**config.mk**
```make
export PLATFORM = asap7
export DESIGN_NAME = mul8u_err_monitor_flat
export DESIGN_NICKNAME = d
export VERILOG_FILES = /design/src/rtl/mul8u_err_monitor_pkg.sv /design/src/rtl/mul8u_err_monitor_if.sv /design/src/rtl/mul8u_err_calc.sv /design/src/rtl/mul8u_err_monitor.sv /design/src/flat_wrapper.sv
export SDC_FILE = /design/constraint.sdc
export NUM_CORES = 1
export LEC_CHECK = 0
export CAP_MARGIN = 20
export CORE_MARGIN = 1
export CORE_UTILIZATION = 69
export CORNER = BC
export CTS_CLUSTER_SIZE = 10
export DETAILED_ROUTE_END_ITERATION = 8
export DONT_BUFFER_PORTS = 1
export PLACE_DENSITY = 0.88
export SYNTH_ARGS = -nofsm -noshare
export SYNTH_HDL_FRONTEND = slang
export SYNTH_SLANG_ARGS = --single-unit
```
**constraint.sdc**
```tcl
# times in ps, capacitances in fF
create_clock -name clk -period 1200 [get_ports clk]
set_clock_uncertainty 5 [all_clocks]
set_input_delay 240 -clock clk [delete_from_list [all_inputs] [get_ports clk]]
set_output_delay 240 -clock clk [all_outputs]
set_load 2 [all_outputs]
```
**src/rtl/mul8u_err_monitor_pkg.sv**
```systemverilog
// rtl/mul8u_err_monitor_pkg.sv - shared types, widths and drain length for the error monitor (ERRMON_SQ_EN)
package mul8u_errmon_pkg;

  typedef enum logic [1:0] {
    IDLE   = 2'd0,
    RUN    = 2'd1,
    DRAIN  = 2'd2,
    REPORT = 2'd3
  } state_e;

  // Cycles spent in DRAIN: one per pipeline stage behind the accept point
`ifdef ERRMON_SQ_EN
  localparam int DRAIN_CYCLES = 3;
`else
  localparam int DRAIN_CYCLES = 2;
`endif

  // Exact product / absolute error width
  function automatic int prod_w(input int w);
    return 2 * w;
  endfunction

  // Error sum over a full window of 2^samples_log2 samples cannot overflow
  function automatic int sum_w(input int w, input int samples_log2);
    return 2 * w + samples_log2;
  endfunction

  // Counts 0..N inclusive, so one bit wider than log2(N)
  function automatic int cnt_w(input int samples_log2);
    return samples_log2 + 1;
  endfunction

  // Sum of squared errors over a full window
  function automatic int sq_sum_w(input int w, input int samples_log2);
    return 4 * w + samples_log2;
  endfunction

endpackage

```
**src/rtl/mul8u_err_monitor_if.sv**
```systemverilog
// rtl/mul8u_err_monitor_if.sv - sample/control/result bundle of the error monitor (ERRMON_SQ_EN)
interface mul8u_err_monitor_if #(
  parameter int W            = 8,
  parameter int SAMPLES_LOG2 = 16
);

  logic                        start;
  logic                        abort;
  logic                        in_valid;
  logic                        in_ready;
  logic [W-1:0]                A;
  logic [W-1:0]                B;
  logic [2*W-1:0]              O;
  logic                        res_valid;
  logic                        res_ready;
  logic [2*W+SAMPLES_LOG2-1:0] err_sum;
  logic [2*W-1:0]              wce;
  logic [W-1:0]                wce_a;
  logic [W-1:0]                wce_b;
  logic [SAMPLES_LOG2:0]       err_cnt;
  logic                        busy;
`ifdef ERRMON_SQ_EN
  logic [4*W+SAMPLES_LOG2-1:0] err_sq_sum;
`endif

  modport master (
    output start, abort, in_valid, A, B, O, res_ready,
    input  in_ready, res_valid, err_sum, wce, wce_a, wce_b, err_cnt, busy
`ifdef ERRMON_SQ_EN
    , input err_sq_sum
`endif
  );

  modport slave (
    input  start, abort, in_valid, A, B, O, res_ready,
    output in_ready, res_valid, err_sum, wce, wce_a, wce_b, err_cnt, busy
`ifdef ERRMON_SQ_EN
    , output err_sq_sum
`endif
  );

endinterface

```
**src/rtl/mul8u_err_calc.sv**
```systemverilog
// rtl/mul8u_err_calc.sv - fixed-latency pipeline turning (A, B, O) into |O - A*B| and a mismatch flag (ERRMON_SQ_EN)
module mul8u_err_calc #(
  parameter int W = 8
) (
  input  logic           clk,
  input  logic           rst_n,
  input  logic           flush_i,
  input  logic           in_valid_i,
  input  logic [W-1:0]   a_i,
  input  logic [W-1:0]   b_i,
  input  logic [2*W-1:0] o_i,
  output logic           out_valid_o,
  output logic [2*W-1:0] err_o,
  output logic           ne_o,
  output logic [W-1:0]   a_o,
  output logic [W-1:0]   b_o
`ifdef ERRMON_SQ_EN
  , output logic [4*W-1:0] sq_o
`endif
);

  localparam int P_W = 2 * W;

  logic           s1_valid_q;
  logic [W-1:0]   s1_a_q, s1_b_q;
  logic [P_W-1:0] s1_o_q, s1_p_q;
  logic [P_W-1:0] s1_p_d;

  logic           s2_valid_q;
  logic [W-1:0]   s2_a_q, s2_b_q;
  logic [P_W-1:0] s2_err_q;
  logic           s2_ne_q;
  logic [P_W-1:0] s2_err_d;
  logic           s2_ne_d;

  // Exact reference product for the incoming operands
  always_comb begin
    s1_p_d = P_W'(a_i) * P_W'(b_i);
  end

  // Absolute error, taking the subtraction in whichever direction is non-negative
  always_comb begin
    s2_ne_d  = (s1_o_q != s1_p_q);
    s2_err_d = (s1_o_q >= s1_p_q) ? (s1_o_q - s1_p_q) : (s1_p_q - s1_o_q);
  end

  // Stage 1: capture operands, approximate and exact products
  always_ff @(posedge clk or negedge rst_n) begin
    if (!rst_n) begin
      s1_valid_q <= 1'b0;
      s1_a_q     <= '0;
      s1_b_q     <= '0;
      s1_o_q     <= '0;
      s1_p_q     <= '0;
    end else begin
      s1_valid_q <= in_valid_i & ~flush_i;
      s1_a_q     <= a_i;
      s1_b_q     <= b_i;
      s1_o_q     <= o_i;
      s1_p_q     <= s1_p_d;
    end
  end

  // Stage 2: capture error magnitude and mismatch flag
  always_ff @(posedge clk or negedge rst_n) begin
    if (!rst_n) begin
      s2_valid_q <= 1'b0;
      s2_a_q     <= '0;
      s2_b_q     <= '0;
      s2_err_q   <= '0;
      s2_ne_q    <= 1'b0;
    end else begin
      s2_valid_q <= s1_valid_q & ~flush_i;
      s2_a_q     <= s1_a_q;
      s2_b_q     <= s1_b_q;
      s2_err_q   <= s2_err_d;
      s2_ne_q    <= s2_ne_d;
    end
  end

`ifdef ERRMON_SQ_EN
  logic           s3_valid_q;
  logic [W-1:0]   s3_a_q, s3_b_q;
  logic [P_W-1:0] s3_err_q;
  logic           s3_ne_q;
  logic [2*P_W-1:0] s3_sq_q;
  logic [2*P_W-1:0] s3_sq_d;

  // Squared error for the MSE accumulator
  always_comb begin
    s3_sq_d = (2*P_W)'(s2_err_q) * (2*P_W)'(s2_err_q);
  end

  // Stage 3: square the error, delay the remaining fields to match
  always_ff @(posedge clk or negedge rst_n) begin
    if (!rst_n) begin
      s3_valid_q <= 1'b0;
      s3_a_q     <= '0;
      s3_b_q     <= '0;
      s3_err_q   <= '0;
      s3_ne_q    <= 1'b0;
      s3_sq_q    <= '0;
    end else begin
      s3_valid_q <= s2_valid_q & ~flush_i;
      s3_a_q     <= s2_a_q;
      s3_b_q     <= s2_b_q;
      s3_err_q   <= s2_err_q;
      s3_ne_q    <= s2_ne_q;
      s3_sq_q    <= s3_sq_d;
    end
  end

  assign out_valid_o = s3_valid_q;
  assign err_o       = s3_err_q;
  assign ne_o        = s3_ne_q;
  assign a_o         = s3_a_q;
  assign b_o         = s3_b_q;
  assign sq_o        = s3_sq_q;
`else
  assign out_valid_o = s2_valid_q;
  assign err_o       = s2_err_q;
  assign ne_o        = s2_ne_q;
  assign a_o         = s2_a_q;
  assign b_o         = s2_b_q;
`endif

endmodule

```
**src/rtl/mul8u_err_monitor.sv**
```systemverilog
// rtl/mul8u_err_monitor.sv - windowed error statistics (sum, worst case, count) for an approximate 8x8 multiplier (ERRMON_SQ_EN)
module mul8u_err_monitor
  import mul8u_errmon_pkg::*;
#(
  parameter int W            = 8,
  parameter int SAMPLES_LOG2 = 16
) (
  input logic                clk,
  input logic                rst_n,
  mul8u_err_monitor_if.slave bus
);

  localparam int P_W = prod_w(W);
  localparam int S_W = sum_w(W, SAMPLES_LOG2);
  localparam int C_W = cnt_w(SAMPLES_LOG2);
  localparam logic [C_W-1:0] LAST_IDX  = C_W'((1 << SAMPLES_LOG2) - 1);
  localparam logic [1:0]     DRAIN_END = 2'(DRAIN_CYCLES - 1);

  state_e         state_q, state_d;
  logic [C_W-1:0] smp_cnt_q, smp_cnt_d;
  logic [1:0]     drain_cnt_q, drain_cnt_d;
  logic           in_ready;
  logic           accept;
  logic           acc_clear;

  logic           c_valid;
  logic [P_W-1:0] c_err;
  logic           c_ne;
  logic [W-1:0]   c_a, c_b;

  logic [S_W-1:0] err_sum_q, err_sum_d;
  logic [P_W-1:0] wce_q, wce_d;
  logic [W-1:0]   wce_a_q, wce_a_d;
  logic [W-1:0]   wce_b_q, wce_b_d;
  logic [C_W-1:0] err_cnt_q, err_cnt_d;

  assign accept    = bus.in_valid & in_ready;
  assign acc_clear = (state_q == IDLE) & bus.start & ~bus.abort;

  mul8u_err_calc #(.W(W)) u_calc (
    .clk         (clk),
    .rst_n       (rst_n),
    .flush_i     (bus.abort),
    .in_valid_i  (accept),
    .a_i         (bus.A),
    .b_i         (bus.B),
    .o_i         (bus.O),
    .out_valid_o (c_valid),
    .err_o       (c_err),
    .ne_o        (c_ne),
    .a_o         (c_a),
    .b_o         (c_b)
`ifdef ERRMON_SQ_EN
    , .sq_o      (c_sq)
`endif
  );

`ifdef ERRMON_SQ_EN
  localparam int Q_W = sq_sum_w(W, SAMPLES_LOG2);
  logic [2*P_W-1:0] c_sq;
  logic [Q_W-1:0]   sq_sum_q, sq_sum_d;

  // Squared-error accumulator follows the same clear/update rules as err_sum
  always_comb begin
    sq_sum_d = sq_sum_q;
    if (acc_clear) begin
      sq_sum_d = '0;
    end else if (c_valid) begin
      sq_sum_d = sq_sum_q + Q_W'(c_sq);
    end
  end

  // Squared-error accumulator register
  always_ff @(posedge clk or negedge rst_n) begin
    if (!rst_n) begin
      sq_sum_q <= '0;
    end else begin
      sq_sum_q <= sq_sum_d;
    end
  end

  assign bus.err_sq_sum = sq_sum_q;
`endif

  // State and counter registers
  always_ff @(posedge clk or negedge rst_n) begin
    if (!rst_n) begin
      state_q     <= IDLE;
      smp_cnt_q   <= '0;
      drain_cnt_q <= '0;
    end else begin
      state_q     <= state_d;
      smp_cnt_q   <= smp_cnt_d;
      drain_cnt_q <= drain_cnt_d;
    end
  end

  // Next state; abort overrides everything, including a simultaneous start
  always_comb begin
    state_d     = state_q;
    smp_cnt_d   = smp_cnt_q;
    drain_cnt_d = '0;
    if (bus.abort) begin
      state_d = IDLE;
    end else begin
      case (state_q)
        IDLE: begin
          if (bus.start) begin
            state_d   = RUN;
            smp_cnt_d = '0;
          end
        end
        RUN: begin
          if (accept) begin
            smp_cnt_d = smp_cnt_q + 1'b1;
            if (smp_cnt_q == LAST_IDX) begin
              state_d = DRAIN;
            end
          end
        end
        DRAIN: begin
          drain_cnt_d = drain_cnt_q + 1'b1;
          if (drain_cnt_q == DRAIN_END) begin
            state_d     = REPORT;
            drain_cnt_d = '0;
          end
        end
        REPORT: begin
          if (bus.res_ready) begin
            state_d = IDLE;
          end
        end
        default: state_d = IDLE;
      endcase
    end
  end

  // Moore outputs decoded from the current state
  always_comb begin
    in_ready      = (state_q == RUN);
    bus.in_ready  = in_ready;
    bus.res_valid = (state_q == REPORT);
    bus.busy      = (state_q != IDLE);
  end

  // Accumulator next values; strict '>' keeps the earliest worst-case sample on ties
  always_comb begin
    err_sum_d = err_sum_q;
    wce_d     = wce_q;
    wce_a_d   = wce_a_q;
    wce_b_d   = wce_b_q;
    err_cnt_d = err_cnt_q;
    if (acc_clear) begin
      err_sum_d = '0;
      wce_d     = '0;
      wce_a_d   = '0;
      wce_b_d   = '0;
      err_cnt_d = '0;
    end else if (c_valid) begin
      err_sum_d = err_sum_q + S_W'(c_err);
      err_cnt_d = err_cnt_q + C_W'(c_ne);
      if (c_err > wce_q) begin
        wce_d   = c_err;
        wce_a_d = c_a;
        wce_b_d = c_b;
      end
    end
  end

  // Accumulator registers; they survive abort and are only cleared by start
  always_ff @(posedge clk or negedge rst_n) begin
    if (!rst_n) begin
      err_sum_q <= '0;
      wce_q     <= '0;
      wce_a_q   <= '0;
      wce_b_q   <= '0;
      err_cnt_q <= '0;
    end else begin
      err_sum_q <= err_sum_d;
      wce_q     <= wce_d;
      wce_a_q   <= wce_a_d;
      wce_b_q   <= wce_b_d;
      err_cnt_q <= err_cnt_d;
    end
  end

  assign bus.err_sum = err_sum_q;
  assign bus.wce     = wce_q;
  assign bus.wce_a   = wce_a_q;
  assign bus.wce_b   = wce_b_q;
  assign bus.err_cnt = err_cnt_q;

endmodule

```
**src/flat_wrapper.sv**
```systemverilog
// flat-port wrapper written by rule: the top's interface ports become plain ports
module mul8u_err_monitor_flat import mul8u_errmon_pkg::*;
#(
  parameter int W            = 8,
  parameter int SAMPLES_LOG2 = 16
)
  (clk, rst_n, bus_start, bus_abort, bus_in_valid, bus_A, bus_B, bus_O, bus_res_ready, bus_in_ready, bus_res_valid, bus_err_sum, bus_wce, bus_wce_a, bus_wce_b, bus_err_cnt, bus_busy);
  mul8u_err_monitor_if #(.W(W), .SAMPLES_LOG2(SAMPLES_LOG2)) bus_i ();
  input logic clk;
  input logic rst_n;
  input wire logic [$bits(bus_i.start)-1:0] bus_start;
  input wire logic [$bits(bus_i.abort)-1:0] bus_abort;
  input wire logic [$bits(bus_i.in_valid)-1:0] bus_in_valid;
  input wire logic [$bits(bus_i.A)-1:0] bus_A;
  input wire logic [$bits(bus_i.B)-1:0] bus_B;
  input wire logic [$bits(bus_i.O)-1:0] bus_O;
  input wire logic [$bits(bus_i.res_ready)-1:0] bus_res_ready;
  output wire logic [$bits(bus_i.in_ready)-1:0] bus_in_ready;
  output wire logic [$bits(bus_i.res_valid)-1:0] bus_res_valid;
  output wire logic [$bits(bus_i.err_sum)-1:0] bus_err_sum;
  output wire logic [$bits(bus_i.wce)-1:0] bus_wce;
  output wire logic [$bits(bus_i.wce_a)-1:0] bus_wce_a;
  output wire logic [$bits(bus_i.wce_b)-1:0] bus_wce_b;
  output wire logic [$bits(bus_i.err_cnt)-1:0] bus_err_cnt;
  output wire logic [$bits(bus_i.busy)-1:0] bus_busy;
  assign bus_i.start = bus_start;
  assign bus_i.abort = bus_abort;
  assign bus_i.in_valid = bus_in_valid;
  assign bus_i.A = bus_A;
  assign bus_i.B = bus_B;
  assign bus_i.O = bus_O;
  assign bus_i.res_ready = bus_res_ready;
  assign bus_in_ready = bus_i.in_ready;
  assign bus_res_valid = bus_i.res_valid;
  assign bus_err_sum = bus_i.err_sum;
  assign bus_wce = bus_i.wce;
  assign bus_wce_a = bus_i.wce_a;
  assign bus_wce_b = bus_i.wce_b;
  assign bus_err_cnt = bus_i.err_cnt;
  assign bus_busy = bus_i.busy;
  mul8u_err_monitor #(.W(W), .SAMPLES_LOG2(SAMPLES_LOG2)) u_core (.clk(clk), .rst_n(rst_n), .bus(bus_i));
endmodule
```
---- Word level (Yosys, flattened, before mapping) ----
Cells that the tools add are included.
cells by class
  $mul .................................... 1
  magnitude comparators ................... 2
  reductions and logical operators ........ 8
  bitwise logic cells ..................... 6
  add/subtract/negate cells ............... 6
  muxes and demuxes ....................... 27
  eq/ne operators ......................... 13
operators by type and width
  cell                   number
  $mux 17                4
  $mux 16                4
  $mux 32                2
  $mux 8                 6
  $pmux 17 s2            1
  $add 32x16->32         1
  $sub 16x16->16         2
  $mux 2                 9
  $add 17x1->17          1
  $add 17x1->17 const B  1
  $eq 17x16->1 const B   1
  $ge 16x16->1           1
  $gt 16x16->1           1
  $mul 8x8->16           1
  $ne 16x16->1           1
  $ne 3x3->1 const B     4
  $pmux 2 s4             1
  $reduce_bool 2->1      4
  $and 1x1->1            5
  $reduce_and 5->1       1
  $eq 2x1->1 const B     2
  $eq 2x2->1 const B     2
  $ne 2x2->1 const B     2
  $reduce_and 4->1       1
  5 further kinds        5
storage, ports and cells
  input bits .............................. 38
  output and inout bits ................... 84
  word-level logic and storage cells ...... 81
  bits in registers ....................... 185

---- Logic depth before layout (Yosys ltp) ----
Gate-level depths: netlist (run 1).
  depth after elaboration ................. 5
  depth in mapped cells ................... 19
  mapped depth without buffers ............ 18

---- By module ----
A second synthesis (run 1) with hierarchy kept.
second synthesis, totals
  cells, all modules ...................... 1468
  area, all modules ....................... 194.905 sq um
modules (own cells, without submodules)
  module             area an instance (sq um)  seq. area each (sq um)  instances  cells an instance
  mul8u_err_monitor  105.676                   38.666                  1          821
  mul8u_err_calc     89.230                    31.464                  1          647

---- Worst setup path after synthesis (run 1) ----
Ideal clock, no wire load.
  kind .................................... in2reg
  start point ............................. input bus_A[0]
  end point ............................... register u_core.u_calc.s1_p_q[14]
  data required time ...................... 1180.3 ps
  arrival ................................. 680.1 ps
  cell stages on the path ................. 19
  path slack .............................. 500.2 ps
  library setup time ...................... 14.7 ps
  buffers on the path ..................... 1
  cell sequence ........................... BUFx2 > AND2x2 > AND2x2 > FAx1 > XOR2x2 > FAx1 > FAx1 > INVx1 > FAx1 > INVx1 > MAJx2 > MAJx2 > MAJx2 > MAJx2 > MAJx2 > OA22x2 > MAJx2 > OA21x2 > XOR2x2
between the ends
  cells in the longest elaborated chain, start to end .. 1
RTL lines
  what                                line                  source
  start: declaration                  flat_wrapper.sv:14    input wire logic [$bits(bus_i.A)-1:0] bus_A;
  $mul 8x8->16                        mul8u_err_calc.sv:38  s1_p_d = P_W'(a_i) * P_W'(b_i);
  named net u_core.u_calc.s1_p_d[14]  mul8u_err_calc.sv:27  logic [P_W-1:0] s1_p_d;
  end signal: assignment              mul8u_err_calc.sv:60  s1_p_q <= s1_p_d;
  end: declaration                    mul8u_err_calc.sv:26  logic [P_W-1:0] s1_o_q, s1_p_q;
The timed path passes the listed nets, and every way through them passes these cells.
A chain may end at the register's enable or synchronous reset.

---- Final worst setup path (run 1) ----
  start point ............................. input bus_B[3]
  end point ............................... register u_core.u_calc.s1_p_q[14]
between the ends
  cells in the longest elaborated chain, start to end .. 1
RTL lines
  what                                line                  source
  start: declaration                  flat_wrapper.sv:15    input wire logic [$bits(bus_i.B)-1:0] bus_B;
  $mul 8x8->16                        mul8u_err_calc.sv:38
  named net u_core.u_calc.s1_p_d[14]  mul8u_err_calc.sv:27
The timed path passes the listed nets, and every way through them passes these cells.

==> results of run 1 <==
## through the flow
stage | worst slack [ps] | instances | hold slack, ps | utilization (%)
after detailed placement | 494 | 1510 | 26.1 | 73.7
after global routing | 549 | 1542 | 23.4 | 76.3
after floorplan | 500 | 1447 | 25.8 | -
final | 557 | 1542 | 22.0 | 76.3
after global placement | 505 | 1510 | 25.9 | 73.7
after CTS | 560 | 1542 | 23.2 | 76.3
## metal layers
metal  up-vias  track usage (%)  wire (µm)  part of all wire [%]
M1        4095                -          -                     -
M2        6212             25.8        978                    33
M3         724             24.4       1590                    53
M4          90             3.18        339                    11
M5           0             2.22         82                   2.7
M6           0                0          0                     0
M7           -                0          0                     0
## power by group through the flow
stage	registers [mW]	clock network (mW)	logic [mW]
2_1_floorplan	0.272	0	0.505
3_3_place_gp	0.302	0	0.498
3_5_place_dp	0.303	0	0.504
4_1_cts	0.299	0.195	0.506
5_1_grt	0.303	0.202	0.527
6_report	0.300	0.194	0.507
## cells by family after synthesis
family	synth area share, %
AOI/OAI and AO/OA	13.9
xor gates and xnor gates	9.69
adders and majority gates	9.49
buffers and inverters	7.91
DFF	39.9
other	0.0249
and+or+nand+nor	19.0
## cells in the mapped netlist, drive strengths merged, types with 34 or more instances
cell,n
INV,226
DFFASRHQN,185
AND2,101
NAND2,84
MAJ,71
XNOR2,69
BUF,54
OA21,51
OR3,51
OA211,48
AND3,44
AO21,41
OR2,39
XOR2,37
FA,36
OAI21,34
## state kept, by name, summed over array words and instances (netlist names), 8 cells and up
register	flops
u_core.bus.wce_a	8
u_core.u_calc.err_o	16
u_core.u_calc.b_o	8
u_core.u_calc.s1_p_q	16
u_core.bus.err_cnt	17
u_core.u_calc.a_o	8
u_core.u_calc.s1_b_q	8
u_core.bus.wce_b	8
u_core.bus.err_sum	32
u_core.u_calc.s1_a_q	8
u_core.bus.wce	16
u_core.smp_cnt_q	17
u_core.u_calc.s1_o_q	16
## area by class of cell
cell class	count	area [µm²]	share of cell area, %
clock buffers	18	3.60	1.90
inverters	226	9.89	5.21
flip-flops and latches	185	70.1	37.0
well taps	116	3.38	1.78
tie cells	185	8.09	4.27
clock inverters	14	2.93	1.54
repair buffers	1	0.0875	0.0461
multi-input cells	797	91.6	48.3
## cells in the final DEF (no fill, tap or decap), types with 3 or more instances in the layout
master,instances
NAND2x1,83
OR2x2,39
AOI21x1,10
MAJx2,71
AO22x1,4
OR4x1,14
INVx4,4
TIEHIx1,185
BUFx10,16
OR3x1,50
OR5x1,7
AO21x1,39
NOR2x1,20
DFFASRHQNx1,185
AND3x1,44
AND2x2,99
INVx1,226
XOR2x2,37
AND4x1,7
OA211x2,48
OAI21x1,34
AO31x2,3
OA21x2,51
OA31x2,3
CKINVDCx5p33,4
AO221x1,3
XNOR2x2,68
FAx1,36
OA22x2,7
## worst max-delay path, stage by stage
cell and delay [ps]:
AND2x2 16, FAx1 17, INVx1 14, FAx1 49, XOR2x2 32, FAx1 69, FAx1 36, INVx1 13
MAJx2 24, MAJx2 23, MAJx2 21, MAJx2 24, MAJx2 21, OA22x2 20, MAJx2 20, OA21x2 17
XOR2x2 24
## how the worst max path moves through the flow
stage / startpoint / end / slack (ps)
3_3_place_gp: bus_B[5] / u_core.u_calc.s1_p_q[13] / 505
3_5_place_dp: bus_B[5] / u_core.u_calc.s1_p_q[13] / 494
5_1_grt: bus_A[1] / u_core.u_calc.s1_p_q[14] / 549
2_1_floorplan: bus_A[0] / u_core.u_calc.s1_p_q[14] / 500
4_1_cts: bus_B[5] / u_core.u_calc.s1_p_q[13] / 560
6_report: bus_B[3] / u_core.u_calc.s1_p_q[14] / 557
==> flow_summary.json, run 1 <==
{
  "yosys_warnings": 1,
  "cp_max_fo": 9,
  "gr-total-overflow": 0,
  "fin_tns_setup_ps": 0,
  "clock_path_buffers": 2,
  "syn_inst": 1263,
  "holdCritPathClass": "flip-flop to flip-flop",
  "area_growth_pct": 8.00,
  "leakage_nw": 103,
  "yosys.area.top_type": "DFFASRHQNx1",
  "slew_viol_final": 21,
  "finalCritPeriodShare_pct": 53.5,
  "drt-vias-per-instance": 7.21,
  "antennaDiodeCount": 0,
  "place_area_um2": 183,
  "hold_depth": 1,
  "period_needed_ps": 643,
  "violations": "max-slew violations",
  "critical_path_class": "primary input to flip-flop",
  "fin_nets": 1487,
  "synth_area_per_cell_um2": 0.139,
  "end_kind": "flip-flop",
  "internal_power_mw": 0.617,
  "peakVddDrop_uv": 2840,
  "track_usage_pct": 11.4,
  "rsz0062_at_grt": "no",
  "numCtsBuffers": 17,
  "power_switching_mw": 0.384,
  "tightest_slew_ps": 330,
  "initial_core_util_pct": 70.6,
  "grt_max_degree": 186,
  "ys_types": 42,
  "seq_power_share_pct": 30.0,
  "cp_data_required_time_ps": 1240,
  "holdPathEnd": "u_core.u_calc.a_o[3]",
  "power_density_nw_per_um2": 5280,
  "clock.fmax_mhz": 1560,
  "synth.top_cells.by_area": "DFFASRHQNx1, XNOR2x2, INVx1",
  "htreeDepth": 4,
  "die_y_um": 18.0,
  "io_buffers": 0,
  "syn-cell-area_um2": 176,
  "ios": 122,
  "vias": 11100,
  "drc": 0,
  "drt_first_pass_iters": 4,
  "hold_viol_final": 0,
  "synth.yosys.seq_area_share_pct": 39.9,
  "yosys.area.top_type_share_pct": 39.9,
  "startpoint_type": "primary input",
  "core_um2": 249,
  "r2r_start": "u_core.u_calc.out_valid_o",
  "die_area_um2": 322,
  "regToRegEndpoint": "u_core.bus.err_cnt[16]",
  "setup_viol": 0,
  "ant_nets": 0,
  "synth_seq_cells": 185,
  "cts_tree": "built",
  "drt_iter0_drc": 332,
  "swShare_pct": 38.4,
  "clock_sink_count": 185,
  "insertion_delay_ps": 65,
  "reg2reg_depth": 9,
  "drive_gt1_share_pct": 32.9,
  "power_mw": 1.00,
  "die_w_um": 18.0,
  "outcome": "complete, but fails checks",
  "cts_setup_buffers": 0,
  "synth_ff_type": "DFFASRHQNx1",
  "p_comb_share_pct": 50.7,
  "hpwl_um": 2220,
  "grt_pass1_wl_um": 4890,
  "cp.arrival_ps": 683,
  "drt-total-wl_um": 2990,
  "avgRoutedWirePerCell_um": 1.94,
  "nFillCells": 1187,
  "pwr-share-clk_pct": 19.3,
  "r2r_slack_ps": 764,
  "grt_pass1_vias": 10100,
  "cts_resized": 0,
  "clk_pin_slew_ps": 17,
  "finalInstanceArea_um2": 190,
  "routabilityCongestion": 0.609,
  "hold_path.startpoint": "u_core.u_calc.s1_a_q[3]",
  "root_buffer": "BUFx4",
  "cap_violations": 0,
  "holdBufCountCts": 0,
  "slew-limit-headroom_pct": -3.11,
  "placementRows": 58,
  "synthArstFlopShare_pct": 100
}
Power figures use the tool's default switching activity.
==> run 2: changes to the inputs <==
--- a/config.mk
+++ b/config.mk
@@ -7,12 +7,12 @@
 export LEC_CHECK = 0
 export CAP_MARGIN = 20
 export CORE_MARGIN = 1
-export CORE_UTILIZATION = 69
+export CORE_UTILIZATION = 64
 export CORNER = BC
 export CTS_CLUSTER_SIZE = 10
 export DETAILED_ROUTE_END_ITERATION = 8
 export DONT_BUFFER_PORTS = 1
-export PLACE_DENSITY = 0.88
+export PLACE_DENSITY = 0.82
 export SYNTH_ARGS = -nofsm -noshare
 export SYNTH_HDL_FRONTEND = slang
 export SYNTH_SLANG_ARGS = --single-unit
==> constraint.sdc (replaced) <==
# times in ps, capacitances in fF
create_clock -name clk -period 658 [get_ports clk]
set_clock_uncertainty 5 [all_clocks]
set_input_delay 131.6 -clock clk [delete_from_list [all_inputs] [get_ports clk]]
set_output_delay 131.6 -clock clk [all_outputs]
set_load 2 [all_outputs]
==> run 2 against run 1 <==
Net effect: the flow still finishes with violations (max-slew violations); non-clock buffer count is 1 higher; count of clock-buffer cells in the layout is the same; first-iteration DRC count is 14% higher; via count down 2.1%; critical endpoint unchanged; largest power group unchanged; highest routed layer unchanged.
==> flow_summary.json, run 2 (synthesized netlist as in run 1, its figures left out) <==
{
  "peakVddDrop_uv": 4140,
  "numCtsBuffers": 17,
  "p_comb_share_pct": 51.3,
  "gr-total-overflow": 0,
  "clk_pin_slew_ps": 13,
  "r2r_slack_ps": 273,
  "cpMaxStageDelayCell": "FAx1",
  "drt-vias-per-instance": 7.04,
  "period_needed_ps": 531,
  "dp_cells": 1517,
  "fin_tns_setup_ps": 0,
  "seq_power_share_pct": 30.4,
  "whs_ps": 24.2,
  "power_switching_mw": 0.678,
  "fin_nets": 1488,
  "cp.arrival_ps": 573,
  "clock_sink_count": 185,
  "swShare_pct": 37.8,
  "layout_commonest_cell": "INVx1",
  "violations": "max-slew violations",
  "root_buffer": "BUFx4",
  "worstPathCellList": "AND2x2 -> FAx1 -> INVx1 -> FAx1 -> XOR2x2 -> FAx1 -> FAx1 -> INVx1 -> MAJx2 -> MAJx2 -> MAJx2 -> MAJx2 -> MAJx2 -> OA22x2 -> MAJx2 -> OA21x2 -> XOR2x2",
  "vias": 10900,
  "pwr-share-clk_pct": 18.3,
  "track_usage_pct": 10.6,
  "slew-limit-headroom_pct": -9.96,
  "ios": 122,
  "drc": 0,
  "drt_first_pass_iters": 4,
  "holdCritPathClass": "flip-flop to flip-flop",
  "initial_core_util_pct": 64.5,
  "wl_m4_um": 288,
  "die_area_um2": 345,
  "grt_pass1_vias": 10200,
  "final_cell_mix": "INVx1, DFFASRHQNx1, TIEHIx1, AND2x2, NAND2x1",
  "grt_pass1_wl_um": 4810,
  "place_worst_setup_slack_ps": 63.3,
  "hold_path.startpoint": "u_core.u_calc.s1_b_q[2]",
  "holdBufCountCts": 0,
  "clock_path_buffers": 2,
  "internal_power_mw": 1.12,
  "antennaDiodeCount": 0,
  "worstSetupStartpoint": "bus_A[1]",
  "cp_common_cell": "MAJx2",
  "slowest_delay_ps": 70,
  "io_buffers": 0,
  "hold_viol_final": 0,
  "grt_max_degree": 186,
  "area_growth_pct": 7.22,
  "tightest_slew_ps": 352,
  "r2r_start": "u_core.u_calc.err_o[10]",
  "post-route-util_pct": 69.2,
  "ant_nets": 0,
  "hpwl_um": 2240,
  "routabilityCongestion": 0.568,
  "setup_viol": 0,
  "startpoint_type": "primary input",
  "critical_path_class": "primary input to flip-flop",
  "end_kind": "flip-flop",
  "largest_reg_flops": 32,
  "detailroute.wirelength.m3_um": 1560,
  "reg2reg_depth": 10,
  "rsz0062_at_grt": "no",
  "setup_ws_ps": 127,
  "placementRows": 61,
  "avgRoutedWirePerCell_um": 1.91,
  "finalCritPeriodShare_pct": 80.7,
  "instances_no_fill": 1547,
  "die_w_um": 18.6,
  "drt-total-wl_um": 2950,
  "htreeDepth": 4,
  "core_um2": 272,
  "outcome": "complete, but fails checks",
  "power_density_nw_per_um2": 9530,
  "cap_violations": 0,
  "cts_resized": 0,
  "leakage_nw": 102,
  "drive_gt1_share_pct": 32.8,
  "cts_setup_buffers": 0,
  "regToRegEndpoint": "u_core.bus.wce_a[3]",
  "drt_iter0_drc": 378,
  "wl_m2_um": 1020,
  "clock.fmax_mhz": 1880,
  "insertion_delay_ps": 66,
  "cts_tree": "built",
  "cp_max_fo": 9,
  "cp_data_required_time_ps": 701,
  "endpoint": "u_core.u_calc.s1_p_q[14]",
  "slew_viol_final": 50,
  "die_y_um": 18.6
}
-- run 2: cell count changes in the layout (fill, tap and decap cells not counted), sizes merged --
cell	change
INV	+4
BUF	+1
CKINVDC	-6
-- run 2: power groups by stage --
stage               registers (mW)  logic [mW]  clock network, mW
global placement             0.550       0.912                  0
floorplan                    0.497       0.921                  0
global route                 0.552       0.959              0.344
CTS                          0.544       0.923              0.332
finish                       0.545       0.921              0.329
detailed placement           0.552       0.921                  0
-- run 2: area by class of cell --
class                      count  area (µm²)
clock buffer                  18        3.54
clock inverter                12        1.36
fill                        1417        83.8
inverter                     226        9.89
multi-input combinational    797        91.6
sequential                   185        70.1
tap                          122        3.56
tie                          185        8.09
timing repair buffer           2       0.175
-- run 2: worst min path at each step --
| stage | endpoint | cells past startpoint |
|---|---|---|
| finish | u_core.u_calc.b_o[2] | 1 |
| global route | u_core.u_calc.b_o[2] | 1 |
| CTS | u_core.u_calc.b_o[2] | 1 |
| detailed placement | u_core.u_calc.b_o[2] | 1 |
| global placement | u_core.u_calc.b_o[5] | 1 |
| floorplan | u_core.u_calc.a_o[0] | 1 |
-- run 2: per-layer routing --
layer  global-route usage (%)  share of wire, %  vias up
M1                          -                 -     4095
M2                       23.6                35     6160
M3                       22.6                53      541
M4                       3.13               9.8       91
M5                       2.41               2.8        0
M6                          0                 0        0
M7                          0                 0        -
-- run 2: stage by stage --
| stage | instance area (µm²) | power, mW |
|---|---|---|
| after floorplan | 184 | 1.42 |
| after global placement | 183 | 1.46 |
| after detailed placement | 183 | 1.47 |
| after CTS | 188 | 1.80 |
| after global routing | 188 | 1.86 |
| final | 188 | 1.80 |
-- run 2: worst max-delay path: cells and delay by family --
family / cells / cell delay [ps]
AO/OA/AOI/OAI: 2 / 37
buffers and inverters: 2 / 27
XOR/XNOR: 2 / 56
adder cells (fa/ha/maj): 10 / 303
AND/OR/NAND/NOR: 1 / 16
==> run 3: changes to the inputs <==
==> constraint.sdc (replaced) <==
# times in ps, capacitances in fF
create_clock -name clk -period 510 [get_ports clk]
set_clock_uncertainty 5 [all_clocks]
set_input_delay 102 -clock clk [delete_from_list [all_inputs] [get_ports clk]]
set_output_delay 102 -clock clk [all_outputs]
set_load 2 [all_outputs]
==> run 3 against run 2 <==
Net effect: the run now ends clean; worst setup slack got worse by 94 ps; cell count increased by 1.4%; non-clock buffer count up 19; clock power is 36% higher; count of clock-buffer cells in the layout up 1; critical path depth did not move; die area did not move; sequential cell count did not move; combinational power increased by 32%; final area rose by 1.6%; total power up 32%; sequential share of layout area fell by 0.59 points.
==> flow_summary.json, run 3 (synthesized netlist as in run 1, its figures left out) <==
{
  "critical_path_class": "primary input to flip-flop",
  "die_area_um2": 345,
  "dp_cells": 1536,
  "slowest_delay_ps": 67,
  "cp_data_required_time_ps": 554,
  "largest_reg_flops": 32,
  "startpoint_type": "primary input",
  "antennaDiodeCount": 0,
  "leakage_nw": 105,
  "ant_nets": 0,
  "hold_viol_final": 0,
  "layout_commonest_cell": "INVx1",
  "place_area_um2": 186,
  "tightest_slew_ps": 217,
  "slew_viol_final": 0,
  "cpMaxStageDelayCell": "FAx1",
  "peakVddDrop_uv": 5460,
  "finalCritPeriodShare_pct": 93.5,
  "drive_gt1_share_pct": 33.8,
  "vias": 11000,
  "clock_sink_count": 185,
  "drt-total-wl_um": 2940,
  "root_buffer": "BUFx4",
  "cp_max_fo": 9,
  "cts_tree": "built",
  "place_worst_setup_slack_ps": -30.3,
  "period_needed_ps": 477,
  "final_cell_mix": "INVx1, DFFASRHQNx1, TIEHIx1, AND2x2, NAND2x1",
  "grt_pass1_wl_um": 4800,
  "die_y_um": 18.6,
  "cp.arrival_ps": 521,
  "die_w_um": 18.6,
  "gr-total-overflow": 0,
  "avgRoutedWirePerCell_um": 1.88,
  "post-route-util_pct": 70.3,
  "slew-limit-headroom_pct": 32.3,
  "grt_max_degree": 186,
  "drt_iter0_drc": 326,
  "track_usage_pct": 10.5,
  "power_density_nw_per_um2": 12400,
  "outcome": "completed",
  "drt_first_pass_iters": 4,
  "cts_setup_buffers": 0,
  "cp_common_cell": "MAJx2",
  "setup_viol": 0,
  "insertion_delay_ps": 66,
  "fin_nets": 1507,
  "power_mw": 2.37,
  "initial_core_util_pct": 64.5,
  "crit_family": "adder cells",
  "cp_num_buf_inv": 2,
  "nFillCells": 1375,
  "htreeDepth": 4,
  "clock.fmax_mhz": 2100,
  "rsz0062_at_grt": "no",
  "placementRows": 61,
  "drt-vias-per-instance": 7.02,
  "worstPathCellList": "AND2x2 -> FAx1 -> INVx1 -> FAx1 -> XOR2x2 -> FAx1 -> FAx1 -> INVx1 -> MAJx2 -> MAJx2 -> MAJx2 -> MAJx2 -> MAJx2 -> OA22x2 -> MAJx2 -> OA21x2 -> XOR2x2",
  "holdCritPathClass": "primary input to flip-flop",
  "cap_violations": 0,
  "area_growth_pct": 8.94,
  "clk_pin_slew_ps": 16,
  "holdBufCountCts": 0,
  "instances_no_fill": 1568,
  "numCtsBuffers": 17,
  "core_um2": 272,
  "drc": 0,
  "finalInstanceArea_um2": 191,
  "ios": 122,
  "grt_pass1_vias": 10100,
  "end_kind": "flip-flop",
  "hpwl_um": 2230,
  "io_buffers": 0,
  "cts_resized": 0,
  "routabilityCongestion": 0.583,
  "clock_path_buffers": 2,
  "setup_ws_ps": 33.1
}
run 3: cell count changes in the layout (fill, tap and decap cells not counted), moves of 2 or more:
cell	previous run	this run
BUFx3	2	19
AND2x2	99	94
AND2x4	2	7
CKINVDCx5p33	0	3
BUFx6f	0	2
run 3: final cells by class:
cell class | instances | area, µm² | area share, %
clock buffer | 19 | 3.72 | 1.94
inverter | 226 | 9.89 | 5.17
tap | 122 | 3.56 | 1.86
clock inverter | 13 | 2.13 | 1.11
sequential | 185 | 70.1 | 36.7
multi-input combinational | 797 | 91.9 | 48.0
tie | 185 | 8.09 | 4.23
timing repair buffer | 21 | 1.95 | 1.02
run 3: worst paths after layout:
kind	from	end	slack (ps)	depth (start not counted)
max	bus_B[2]	u_core.u_calc.s1_p_q[14]	33	17
min reg2reg	u_core.u_calc.s1_b_q[0]	u_core.u_calc.b_o[0]	23	1
max in group asynchronous	rst_n	u_core.u_calc.s1_o_q[6]	418	0
max reg2reg	u_core.u_calc.err_o[10]	u_core.bus.wce_b[5]	138	11
min	bus_O[5]	u_core.u_calc.s1_o_q[5]	17	0
min in group asynchronous	rst_n	u_core.smp_cnt_q[2]	20	0
run 3: layer usage:
layer | global-route usage (%) | routed length [µm] | vias up
M1 | - | - | 4135
M2 | 24.4 | 1050 | 6205
M3 | 22.2 | 1530 | 579
M4 | 2.64 | 276 | 90
M5 | 2.26 | 83 | 0
M6 | 0 | 0 | 0
M7 | 0 | 0 | -
run 3: per-stage QoR:
step / TNS (ps) / hold WS (ps)
floorplan: -72.3 / 25.8
global placement: -34.0 / 25.9
detailed placement: -45.1 / 26.1
CTS: 0 / 14.8
global route: 0 / 13.6
finish: 0 / 17.3
run 3: power by group:
group / leakage [nW] / internal, mW / switching, mW / total [mW]
combinational: 80.1 / 0.704 / 0.516 / 1.22
clock: 4.53 / 0.222 / 0.224 / 0.446
sequential: 20.2 / 0.551 / 0.151 / 0.702
total: 105 / 1.48 / 0.891 / 2.37
